===== src/rtl/regfile_writeback_unit.sv =====
// regfile_writeback_unit
// Write-side initiator for the register file. ALU results and buffered load
// results share one registered write port; a per-register busy scoreboard
// drives the decode stall.
//
// Ports:
//   clk, rst_n                        clock, async active-low reset
//   issue_valid/issue_addr            destination issued this cycle (sets busy)
//   alu_valid/alu_addr/alu_data       ALU result (highest write priority)
//   ld_valid/ld_addr/ld_data/ld_ready load result offer into the in-order queue
//   rdReg_addr1/2, rd_use1/2          decode operand reads, used for stall
//   stall                             hold decode this cycle
//   sig_regWrite/wrReg_addr/wr_data   registered register-file write port
//   busy                              scoreboard, bit i = register i pending
//   lq_count                          load queue occupancy
//   ld_overflow                       sticky: load offered while queue full
module regfile_writeback_unit #(
   parameter int unsigned DATA_W   = 16,
   parameter int unsigned ADDR_W   = 3,
   parameter int unsigned NREG     = 8,
   parameter int unsigned LQ_DEPTH = 2,
   localparam int unsigned CNT_W   = $clog2(LQ_DEPTH + 1),
   localparam int unsigned PTR_W   = (LQ_DEPTH > 1) ? $clog2(LQ_DEPTH) : 1
) (
   input  logic              clk,
   input  logic              rst_n,
   input  logic              issue_valid,
   input  logic [ADDR_W-1:0] issue_addr,
   input  logic              alu_valid,
   input  logic [ADDR_W-1:0] alu_addr,
   input  logic [DATA_W-1:0] alu_data,
   input  logic              ld_valid,
   input  logic [ADDR_W-1:0] ld_addr,
   input  logic [DATA_W-1:0] ld_data,
   output logic              ld_ready,
   input  logic [ADDR_W-1:0] rdReg_addr1,
   input  logic [ADDR_W-1:0] rdReg_addr2,
   input  logic              rd_use1,
   input  logic              rd_use2,
   output logic              stall,
   output logic              sig_regWrite,
   output logic [ADDR_W-1:0] wrReg_addr,
   output logic [DATA_W-1:0] wr_data,
   output logic [NREG-1:0]   busy,
   output logic [CNT_W-1:0]  lq_count,
   output logic              ld_overflow
);

   localparam logic [CNT_W-1:0] LqFull = CNT_W'(LQ_DEPTH);

   // Load queue storage and pointers
   logic [ADDR_W-1:0] lq_addr_q [LQ_DEPTH];
   logic [ADDR_W-1:0] lq_addr_d [LQ_DEPTH];
   logic [DATA_W-1:0] lq_data_q [LQ_DEPTH];
   logic [DATA_W-1:0] lq_data_d [LQ_DEPTH];
   logic [PTR_W-1:0]  rd_ptr_q, rd_ptr_d;
   logic [PTR_W-1:0]  wr_ptr_q, wr_ptr_d;
   logic [CNT_W-1:0]  count_q, count_d;
   logic              ovf_q, ovf_d;

   // Write port and scoreboard
   logic              we_q, we_d;
   logic [ADDR_W-1:0] waddr_q, waddr_d;
   logic [DATA_W-1:0] wdata_q, wdata_d;
   logic [NREG-1:0]   busy_q, busy_d;

   logic push, pop;

   function automatic logic [PTR_W-1:0] ptr_inc(input logic [PTR_W-1:0] p);
      if (p == PTR_W'(LQ_DEPTH - 1)) begin
         return '0;
      end
      return p + 1'b1;
   endfunction

   assign ld_ready = (count_q < LqFull);
   // Pop decision uses pre-push occupancy: no same-cycle pass-through.
   assign push     = ld_valid && ld_ready;
   assign pop      = !alu_valid && (count_q != '0);

   always_comb begin
      lq_addr_d = lq_addr_q;
      lq_data_d = lq_data_q;
      rd_ptr_d  = rd_ptr_q;
      wr_ptr_d  = wr_ptr_q;
      count_d   = count_q;
      ovf_d     = ovf_q;
      we_d      = 1'b0;
      waddr_d   = waddr_q;
      wdata_d   = wdata_q;
      busy_d    = busy_q;

      if (push) begin
         lq_addr_d[wr_ptr_q] = ld_addr;
         lq_data_d[wr_ptr_q] = ld_data;
         wr_ptr_d            = ptr_inc(wr_ptr_q);
      end
      if (ld_valid && !ld_ready) begin
         ovf_d = 1'b1;
      end
      if (pop) begin
         rd_ptr_d = ptr_inc(rd_ptr_q);
      end
      unique case ({push, pop})
         2'b10:   count_d = count_q + 1'b1;
         2'b01:   count_d = count_q - 1'b1;
         default: count_d = count_q;
      endcase

      if (alu_valid) begin
         we_d    = 1'b1;
         waddr_d = alu_addr;
         wdata_d = alu_data;
      end else if (pop) begin
         we_d    = 1'b1;
         waddr_d = lq_addr_q[rd_ptr_q];
         wdata_d = lq_data_q[rd_ptr_q];
      end

      // Clear first so a same-edge issue (newer producer) wins.
      if (we_d) begin
         busy_d[waddr_d] = 1'b0;
      end
      if (issue_valid) begin
         busy_d[issue_addr] = 1'b1;
      end
   end

   always_ff @(posedge clk or negedge rst_n) begin
      if (!rst_n) begin
         for (int i = 0; i < int'(LQ_DEPTH); i++) begin
            lq_addr_q[i] <= '0;
            lq_data_q[i] <= '0;
         end
         rd_ptr_q <= '0;
         wr_ptr_q <= '0;
         count_q  <= '0;
         ovf_q    <= 1'b0;
         we_q     <= 1'b0;
         waddr_q  <= '0;
         wdata_q  <= '0;
         busy_q   <= '0;
      end else begin
         lq_addr_q <= lq_addr_d;
         lq_data_q <= lq_data_d;
         rd_ptr_q  <= rd_ptr_d;
         wr_ptr_q  <= wr_ptr_d;
         count_q   <= count_d;
         ovf_q     <= ovf_d;
         we_q      <= we_d;
         waddr_q   <= waddr_d;
         wdata_q   <= wdata_d;
         busy_q    <= busy_d;
      end
   end

   // The register file holds its read outputs during a write cycle, so any
   // operand read collides with an active write.
   assign stall = (rd_use1 && busy_q[rdReg_addr1]) ||
                  (rd_use2 && busy_q[rdReg_addr2]) ||
                  (we_q && (rd_use1 || rd_use2));

   assign sig_regWrite = we_q;
   assign wrReg_addr   = waddr_q;
   assign wr_data      = wdata_q;
   assign busy         = busy_q;
   assign lq_count     = count_q;
   assign ld_overflow  = ovf_q;

endmodule


===== config.mk =====
export PLATFORM = asap7
export DESIGN_NAME = regfile_writeback_unit
export DESIGN_NICKNAME = d
export VERILOG_FILES = /design/src/rtl/regfile_writeback_unit.sv
export SDC_FILE = /design/constraint.sdc
export NUM_CORES = 1
export LEC_CHECK = 0
export BUFFER_PORTS_ARGS = -buffer_cell BUFx4_ASAP7_75t_R
export CAP_MARGIN = 20
export CORE_MARGIN = 1.2
export CORE_UTILIZATION = 51
export CORNER = BC
export CTS_BUF_LIST = BUFx8_ASAP7_75t_R
export DETAILED_ROUTE_END_ITERATION = 12
export GPL_TIMING_DRIVEN = 0
export PLACE_DENSITY = 0.81
export SETUP_SLACK_MARGIN = 15.0
export SLEW_MARGIN = 20
export SYNTH_ARGS = -nofsm -noshare
export SYNTH_HDL_FRONTEND = slang
export SYNTH_SLANG_ARGS = --single-unit

===== constraint.sdc =====
# times in ps, capacitances in fF
create_clock -name clk -period 170 [get_ports clk]
set_clock_uncertainty 5 [all_clocks]
set_input_delay 8.5 -clock clk [delete_from_list [all_inputs] [get_ports clk]]
set_output_delay 8.5 -clock clk [all_outputs]
set_load 5 [all_outputs]

==> results.md, run 1 <==
- GPL Wtd Cong: 0.566
- Num CTS Buffers: 9
- Final wirelength: 1500 um
- DRC errors left: 0
- Site Rows: 37
- Number of diodes: 0
- Top post-synthesis cells by area: DFFASRHQNx1 (51%), AO21x1 (7.4%), OA211x2 (5.9%)
- Mapped Area: 53.0 um2
- Async SR Flop Fraction: 100%
- Worst Setup Start Kind: register
- Worst EP required: 157 ps
- Seq. cell area: 26.9 um2
- Failing checks: negative hold slack, negative setup slack
- Seq/Total Area, Yosys: 50.8%
- FILL cells: 422
- Setup CP Type: reg2out
- Clk sinks: 71
- Crit end category: primary output
- Max_slew headroom: 51.6%
- Worst hold slack: -0.278 ps
- Max Freq: 4800 MHz
- Top cell type's share of synthesized area: 50.8%
- Worst hold path class: in2async
- RSZ-0062 raised after global routing: true
- CTS tree: built
- Minimum clock period: 208 ps
- # port buffers: 84
- Final setup vio count: 29
- Pwr Density: 51,900 mW/mm2
- # IOs: 87
- Root Buffer: BUFx8
- Core Region: 101 um2
- Fraction of layout cells with a size suffix above 1: 49.0%
- Top cells by instance count after synthesis: DFFASRHQNx1 (71), INVx1 (58), AO21x1 (45)
- Vias post-DR: 4,850
- Final Hold Viols: 2
- Synth warn: 1
- Synth cell types: 25
- Yosys reg bits: 71
- Post-DP HPWL: 857 um
- Reg-to-reg startpoint: lq_count[1]
- Area leader, netlist: DFFASRHQNx1
- Final worst slack: -38.3 ps
- Vias in the first global route: 4,506
- Avg Synthesized Cell Area: 0.142 um2
- Iter 0 DRT Violations: 147
- Cell with the most instances after synthesis: DFFASRHQNx1
- Post-Route Setup TNS: -270 ps
- Pleak: 45.1 nW
- Worst-path clk slew: 11 ps
- Antenna-violating nets left: 0
- Tot GR Track Use: 10.5%
- Worst-margin pin slew: 155 ps
- Main flop type after synthesis: DFFASRHQNx1
- Area delta synth->final: 55.8%
- Die area: 159 um2
- Multi-input logic area: 23.8 um2
- Worst-path fanout max: 3
- Worst vdd ir: 17.4 mV
- Tcrit/Tclk final: 123%
- Non-filler cells, final: 729
- Vias per cell: 6.65
- WL/cell: 2.06 um
- DR pass1 iterations: 4
- Status: finished, violations left
- Die width: 12.6 um
- Fin. max-slew vios: 0
- Crit path DAT: 195 ps
- Die height: 12.6 um
- CTS HTree Levels: 3
- Starting Density: 52.5%
- Max clock buf depth: 2
- Total placed cells including tap cells: 602
- Total congestion overflow: 0
- Pin count of the biggest net entering global routing: 72
- NumNets Final: 707
- Crit. Startpoint: busy[7]
- Fin util: 81.8%
- First-pass GRT wire length: 2170 um
- Post-synthesis instance total: 374
- Max-Cap Viols: 0
- Worst-Skew Late Latency: 40 ps
metrics by stage:
stage	instance area (um2)	setup slack [ps]	power, W
floorplan	57.6	-37.7	0.00280
global placement	68.3	-30.0	0.00323
detailed placement	68.3	-31.1	0.00325
CTS	80.8	-38.5	0.00411
global route	82.5	-42.7	0.00439
finish	82.5	-38.3	0.00428
where the power goes:
group	switching (W)	internal, W	total [W]	leakage (nW)
sequential	0.000256	0.00107	0.00133	8.29
clock	0.000217	0.000270	0.000487	1.60
combinational	0.00114	0.00133	0.00247	35.2
sequential cells by signal (all words and copies together) (netlist names), 2 cells and up:
signal,cells
busy,8
lq_addr_q,6
lq_count,2
lq_data_q,32
wrReg_addr,3
wr_data,16
worst paths after layout:
check	endpoint	slack [ps]	cells after the start
min	wr_data[2]	-0.3	3
min in group clk	busy[0]	2	4
max in group asynchronous	wr_data[10]	108	4
max	stall	-38	6
max reg2reg	busy[3]	-27	7
min reg2reg	wr_data[8]	34	1
timing repair:
action                     in CTS  in global routing
setup endpoints to repair      67                 70
gates cloned                    5                  5
setup buffers                  21                  3
resized for setup              57                 25
hold endpoints to repair      136                  2
pin swaps                      51                 16
hold buffers                   79                  1
cell families (layout without fill, tap and decap cells):
kind of cell / count (synthesis) / count (layout) / synth area share [%]
AOI/OAI and AO/OA: 116 / 117 / 23.1
and+or+nand+nor: 102 / 102 / 17.1
buffers and inverters: 81 / 291 / 8.06
DFF: 71 / 71 / 50.8
xor gates and xnor gates: 3 / 3 / 0.908
other: 1 / 71 / 0.0826
worst max-delay path, cell delays in order, from the launching register on:
cell         delay [ps]
DFFASRHQNx1          49
NAND2x1               8
OA211x2              26
OA21x2               17
OA21x2               16
OR3x2                24
BUFx6f               14
final cells by class:
| class | count | share of cell area, % |
|---|---|---|
| Buffer | 21 | 3.89 |
| Clock buffer | 10 | 2.12 |
| Clock inverter | 3 | 0.194 |
| Inverter | 60 | 3.39 |
| Multi-Input combinational cell | 222 | 28.8 |
| Sequential cell | 71 | 32.6 |
| Tap cell | 74 | 2.61 |
| Tie cell | 71 | 3.76 |
| Timing Repair Buffer | 197 | 22.6 |
per-layer routing:
metal  wire [um]  track usage, %  vias up  part of all wire [%]
M4           170            3.29       73                    11
M5            68            4.17        0                   4.5
M6             0               0        0                     0
M3           794            22.1      437                    53
M2           469            21.5     2608                    31
M1             -               -     1732                     -
M7             0               0        -                     0
placed cells by master, fill, tap and decap left out:
master       Yosys  layout
BUFx2           20      87
BUFx4            0      81
DFFASRHQNx1     71      71
TIEHIx1          1      71
INVx1           58      52
AO21x1          45      45
NAND2x1         32      30
BUFx6f           1      27
OA211x2         27      27
NOR2x2           0      20
OA21x2          18      18
BUFx3            0      14
AOI21x1          9      10
AND3x1          11      10
NOR2x1          30      10
BUFx8            0      10
INVx2            1       9
OR3x1           10       9
AND2x4           0       9
BUFx12f          0       7
OAI21x1          6       6
AND4x1           5       5
AO221x1          5       5
OR4x1            4       4
AO32x1           4       4
NAND2x2          0       2
XNOR2x2          2       2
BUFx4f           0       2
INVx4            0       1
OAI22x1          1       1
AOI221x1         1       1
INVx3            1       1
AND2x2          10       1
OR3x2            0       1
AND3x4           0       1
XOR2x2           1       1
No activity file was read; power rests on OpenSTA's default activity.
==> run 2: changes to the inputs <==
- CORE_UTILIZATION: 51 -> 57
- PLACE_DENSITY: 0.81 -> 0.86
- clock period: 170 -> 220 ps (I/O delays scaled with it)
==> results.md, run 2 (synthesis gave the netlist of run 1 again) <==
- Status: finished, violations left
- Failing checks: negative hold slack
- Worst Setup Start Kind: register
- Final setup vio count: 0 (-100%)
- Number of diodes: 0 (unchanged)
- Worst EP required: 204 ps (+47 ps)
- Max clock buf depth: 2 (unchanged)
- CTS HTree Levels: 3 (unchanged)
- GRT busiest layer: M2
- Die height: 12.0 um (-4.4%)
- WL/cell: 1.75 um (-15%)
- Post-Route Setup TNS: 0 ps (+270 ps)
- Antenna-violating nets left: 0 (unchanged)
- Fraction of layout cells with a size suffix above 1: 41.5% (-7.5 points)
- Iter 0 DRT Violations: 120 (-18%)
- Pwr Density: 38,800 mW/mm2 (-25%)
- Int Pwr: 0.00181 W (-32%)
- # port buffers: 84 (unchanged)
- Die width: 12.0 um (-4.4%)
- GPL Wtd Cong: 0.566 (about the same)
- DP Area: 66.7 um2 (-2.4%)
- Buf+Inv Stages, Crit Path: 1 (unchanged)
- Wl on M2: 414 um (-12%)
- Core Region: 90.3 um2 (-10%)
- Most frequent CP cell: OA21x2
- GRT M3 Usage: 21.5% (-0.64 points)
- Fin. max-slew vios: 0 (unchanged)
- M4 Routed Length: 140 um (-18%)
- Worst vdd ir: 11.6 mV (-33%)
- Worst hold slack: -11.5 ps (-11.2 ps)
- NumNets Final: 671 (-5.1%)
- Instance count on the critical path: 6 (unchanged)
- Die area: 145 um2 (-8.6%)
- Reg-to-reg setup timing slack: 16 ps (+43 ps)
- Worst-path fanout max: 3 (unchanged)
- Root Buffer: BUFx8
- Area delta synth->final: 41.2%
- Setup CP Type: reg2out
- Max reg flops: 32 (unchanged)
- Design area: 74.8 um2 (-9.4%)
- Worst-margin pin slew: 196 ps (+40.8 ps)
- Reg-to-reg startpoint: lq_count[1]
- Max-Cap Viols: 0 (unchanged)
- Post-DP HPWL: 848 um (-1.1%)
- GR Layer Usage M4: 2.87% (-0.42 points)
- Routing usage on M2: 22.1% (+0.56 points)
- Worst-Skew Late Latency: 40 ps (about the same)
- Vias per cell: 6.32 (-5.0%)
- Pleak: 36.8 nW (-18%)
- Final wirelength: 1210 um (-19%)
- Reg power frac: 34.2% (+3.2 points)
- Site Rows: 35 (-5.4%)
- Crit path max-delay family: compound AO/OA/AOI/OAI gates
- Starting Density: 58.7% (+6.1 points)
- Max_slew headroom: 38.9% (-13 points)
- Vias post-DR: 4,373 (-9.8%)
- CTS tree: built
- Biggest register: lq_data_q
- Crit path DAT: 194 ps (about the same)
- Final Hold Viols: 11 (+9)
- RSZ-0062 raised after global routing: true
- Critical-path cell list: NAND2x1, OA211x2, OA21x2, OA21x2, OR3x1, BUFx6f
- Most common cell after layout, fill and taps aside: BUFx2
- Minimum clock period: 210 ps
- # IOs: 87 (unchanged)
- DRC errors left: 0 (unchanged)
- Reg2reg end: busy[7]
- Psw: 0.00109 W (-33%)
- First-pass GRT wire length: 1950 um (-10%)
- DR pass1 iterations: 4 (unchanged)
- FILL cells: 393 (-6.9%)
- Max Freq: 4760 MHz
- Crit-path slowest cell: DFFASRHQNx1
- Tcrit/Tclk final: 95.6%
- Setup crit end: stall
- Tot GR Track Use: 10.3% (-0.21 points)
- Comb power frac: 51.0% (-6.6 points)
- R2r worst-path depth: 7 (unchanged)
- CP max stage delay: 50 ps (about the same)
- Clock power frac: 14.7% (+3.3 points)
- Crit end category: primary output
- Pin count of the biggest net entering global routing: 72 (unchanged)
- Total congestion overflow: 0 (unchanged)
- Switching share of total power: 37.4% (-0.20 points)
- Crit. Startpoint: busy[7]
- Vias in the first global route: 4,142 (-8.1%)
- Num CTS Buffers: 9 (unchanged)
- Worst hold path class: in2async
- Worst-path clk slew: 11 ps (about the same)
- M3 layer wire length in the routed design: 605 um (-24%)
- Commonest non-fill, non-tap cells in the layout: BUFx2 (92), BUFx4 (83), DFFASRHQNx1 (71), TIEHIx1 (71), INVx1 (59)
- Clk sinks: 71 (unchanged)
-- run 2: repair_timing --
action / CTS / global route
setup buffers: 1 / 3
pin swaps: 9 / 3
gates resized for setup: 3 / 1
hold buffers: 73 / 1
setup endpoints to repair: 2 / 7
hold endpoints to repair: 136 / 1
-- run 2: how the worst min path moves through the flow --
| stage | startpoint | end | slack [ps] | depth (start not counted) |
|---|---|---|---|---|
| 6_report | rst_n | busy[3] | -12 | 2 |
| 5_1_grt | alu_data[11] | wr_data[11] | 0.2 | 3 |
| 4_1_cts | alu_data[11] | wr_data[11] | 0.4 | 3 |
| 3_5_place_dp | ld_data[14] | lq_data_q[14] | 27 | 2 |
| 3_3_place_gp | ld_data[9] | lq_data_q[25] | 27 | 2 |
| 2_1_floorplan | rst_n | busy[0] | -11 | 0 |
-- run 2: power groups by stage --
stage	combinational (W)	clock (W)	sequential, W
final	0.00148	0.000427	0.000993
after global routing	0.00154	0.000442	0.00100
after CTS	0.00146	0.000428	0.000991
after detailed placement	0.00142	0	0.00100
after global placement	0.00140	0	0.000996
after floorplan	0.00109	0	0.000988
-- run 2: cell type report --
| class | count | area (um2) | area share [%] |
|---|---|---|---|
| Clock inverter | 4 | 0.233 | 0.312 |
| Sequential cell | 71 | 26.9 | 36.0 |
| Tie cell | 71 | 3.11 | 4.15 |
| Multi-Input combinational cell | 221 | 21.8 | 29.1 |
| Inverter | 60 | 2.67 | 3.57 |
| Tap cell | 70 | 2.04 | 2.73 |
| Clock buffer | 12 | 2.10 | 2.81 |
| Buffer | 21 | 1.63 | 2.18 |
| Timing Repair Buffer | 162 | 14.4 | 19.2 |
-- run 2: through the flow --
| step | util (%) | total power [W] | worst slack [ps] | instances |
|---|---|---|---|---|
| after floorplan | - | 0.00207 | 12.3 | 444 |
| after global placement | 73.8 | 0.00240 | 17.4 | 598 |
| after detailed placement | 73.8 | 0.00242 | 16.4 | 598 |
| after CTS | 82.4 | 0.00288 | 9.57 | 688 |
| after global routing | 82.8 | 0.00299 | 4.70 | 692 |
| final | 82.8 | 0.00290 | 9.70 | 692 |
-- run 2: worst register-to-register path, stage by stage (launching register included) --
cell         delay [ps]
DFFASRHQNx1          46
BUFx6f               17
NAND2x1              14
NOR2x1               20
AOI221x1             30
BUFx3                23
OR3x1                21
AO32x1               23
-- run 2: metal layers --
metal,up-vias,part of all wire [%]
M5,0,4.0
M2,2309,34
M1,1661,-
M7,-,0
M6,0,0
M3,345,50
M4,58,12
==> run 3: changes to the inputs <==
- GPL_TIMING_DRIVEN: 0 -> 1
==> results.md, run 3 (synthesis gave the netlist of run 1 again) <==
- Starting Density: 58.7% (unchanged)
- Fraction of layout cells with a size suffix above 1: 41.0% (-0.50 points)
- NumNets Final: 660 (-1.6%)
- Core Region: 90.3 um2 (unchanged)
- Minimum clock period: 210 ps (-0.546 ps)
- Worst EP required: 204 ps (about the same)
- Worst-path fanout max: 3 (unchanged)
- Max Freq: 4770 MHz (+0.26%)
- Status: finished, violations left
- Worst hold slack: -2.84 ps (+8.66 ps)
- Root Buffer: BUFx8
- Max_slew headroom: 42.7% (+3.8 points)
- Die height: 12.0 um (unchanged)
- Setup CP Type: reg2out
- Post-Route Setup TNS: 0 ps (unchanged)
- Total congestion overflow: 0 (unchanged)
- Max reg flops: 32 (unchanged)
- Final Hold Viols: 23 (+12)
- Reg-to-reg setup timing slack: 18 ps (+2 ps)
- Vias per cell: 6.28 (-0.56%)
- DRC errors left: 0 (unchanged)
- Failing checks: negative hold slack
- Iter 0 DRT Violations: 92 (-23%)
- Crit. Startpoint: busy[7]
- CP max stage delay: 49 ps (about the same)
- Worst-Skew Late Latency: 41 ps (about the same)
- Pwr Density: 38,800 mW/mm2 (about the same)
- Pleak: 36.5 nW (-0.95%)
- # IOs: 87 (unchanged)
- Vias in the first global route: 4,126 (-0.39%)
- Tcrit/Tclk final: 95.3% (-0.25 points)
- Vias post-DR: 4,273 (-2.3%)
- # port buffers: 86 (+2.4%)
- Crit end category: primary output
- Site Rows: 35 (unchanged)
- Design area: 74.2 um2 (-0.84%)
- Fin util: 82.1% (-0.69 points)
- FILL cells: 415 (+5.6%)
- DR pass1 iterations: 4 (unchanged)
- Area delta synth->final: 40.0%
- Biggest register: lq_data_q
- Worst-margin pin slew: 183 ps (-12.3 ps)
- Crit-path slowest cell: DFFASRHQNx1
- Antenna-violating nets left: 0 (unchanged)
- Number of diodes: 0 (unchanged)
- Worst Setup Start Kind: register
- Die area: 145 um2 (unchanged)
- CTS tree: built
- Crit path DAT: 194 ps (about the same)
- Most frequent CP cell: OA21x2
- Tot GR Track Use: 10.1% (-0.18 points)
- Die width: 12.0 um (unchanged)
- Final setup vio count: 0 (unchanged)
- Worst vdd ir: 11.4 mV (-2.1%)
- DP Area: 65.9 um2 (-1.1%)
- WL/cell: 1.73 um (-0.93%)
- Num CTS Buffers: 9 (unchanged)
- Reg-to-reg startpoint: lq_count[0]
- Worst hold path class: in2async
- Worst-path clk slew: 11 ps (about the same)
- Pin count of the biggest net entering global routing: 72 (unchanged)
- First-pass GRT wire length: 1920 um (-1.7%)
- RSZ-0062 raised after global routing: true
- Max clock buf depth: 2 (unchanged)
- Post-DP HPWL: 791 um (-6.6%)
- CTS HTree Levels: 3 (unchanged)
- Commonest non-fill, non-tap cells in the layout: BUFx4 (85), DFFASRHQNx1 (71), TIEHIx1 (71), BUFx2 (71), INVx1 (57)
- Fin. max-slew vios: 0 (unchanged)
- Most common cell after layout, fill and taps aside: BUFx4
- Max-Cap Viols: 0 (unchanged)
- GPL Wtd Cong: 0.581 (+2.6%)
- Critical-path cell list: NAND2x1, OA211x2, OA21x2, OA21x2, OR3x1, BUFx6f
- Clk sinks: 71 (unchanged)
- Final wirelength: 1180 um (-2.6%)
-- run 3: changes by cell type in the layout (fill, tap and decap cells not counted), sizes merged --
cell	before	now
BUF	195	182
INV	64	65
-- run 3: what timing repair did --
| action | CTS | global route |
|---|---|---|
| endpoints found under the setup margin | 10 | 8 |
| hold buffers | 71 | 0 |
| setup buffers | 3 | 5 |
| resized for setup | 3 | 2 |
| hold endpoints to repair | 136 | 0 |
| pin swaps | 2 | 6 |
-- run 3: where the power goes --
part	internal, W	total (W)	switching [W]	leakage, nW
Clock	0.000217	0.000402	0.000185	1.80
Sequential	0.000828	0.000995	0.000168	8.29
Combinational	0.000738	0.00148	0.000740	26.4
Total	0.00178	0.00288	0.00109	36.5
-- run 3: metrics by stage --
stage                     setup WS [ps]  total power [W]  instances
after floorplan                    12.3          0.00207        444
after global placement             17.2          0.00238        586
after detailed placement           12.3          0.00239        586
after CTS                          9.25          0.00284        675
after global routing               5.17          0.00296        680
final                              10.2          0.00288        680
-- run 3: final timing paths --
path,end,cells past startpoint
min reg2reg,busy[2],1
max in group asynchronous,lq_data_q[15],2
max reg2reg,busy[1],6
max,stall,6
min,busy[3],2
min in group clk,wr_data[6],3
-- run 3: routing by layer --
| layer | vias up | wire length [um] | global-route usage [%] | part of all wire, % |
|---|---|---|---|---|
| M1 | 1638 | - | - | - |
| M2 | 2261 | 390 | 21.7 | 33 |
| M3 | 318 | 592 | 20.2 | 50 |
| M4 | 56 | 139 | 3.70 | 12 |
| M5 | 0 | 55 | 3.93 | 4.7 |
| M6 | 0 | 0 | 0 | 0 |
| M7 | - | 0 | 0 | 0 |
-- run 3: layout make-up --
type                    count  area (um2)  area share (%)
multi-input cells         221        21.9            29.5
tie cells                  71        3.11            4.19
well taps                  70        2.04            2.75
clock buffers              10        1.75            2.36
flip-flops and latches     71        26.9            36.3
clock inverters             5       0.394           0.531
repair buffers            172        15.4            20.8
inverters                  60        2.68            3.62
-- run 3: worst max-delay path, delay by kind of cell, from the launching register on --
| kind | cells | cell delay (ps) |
|---|---|---|
| compound gates | 3 | 59 |
| buf+inv | 1 | 15 |
| flops | 1 | 49 |
| simple gates | 2 | 31 |
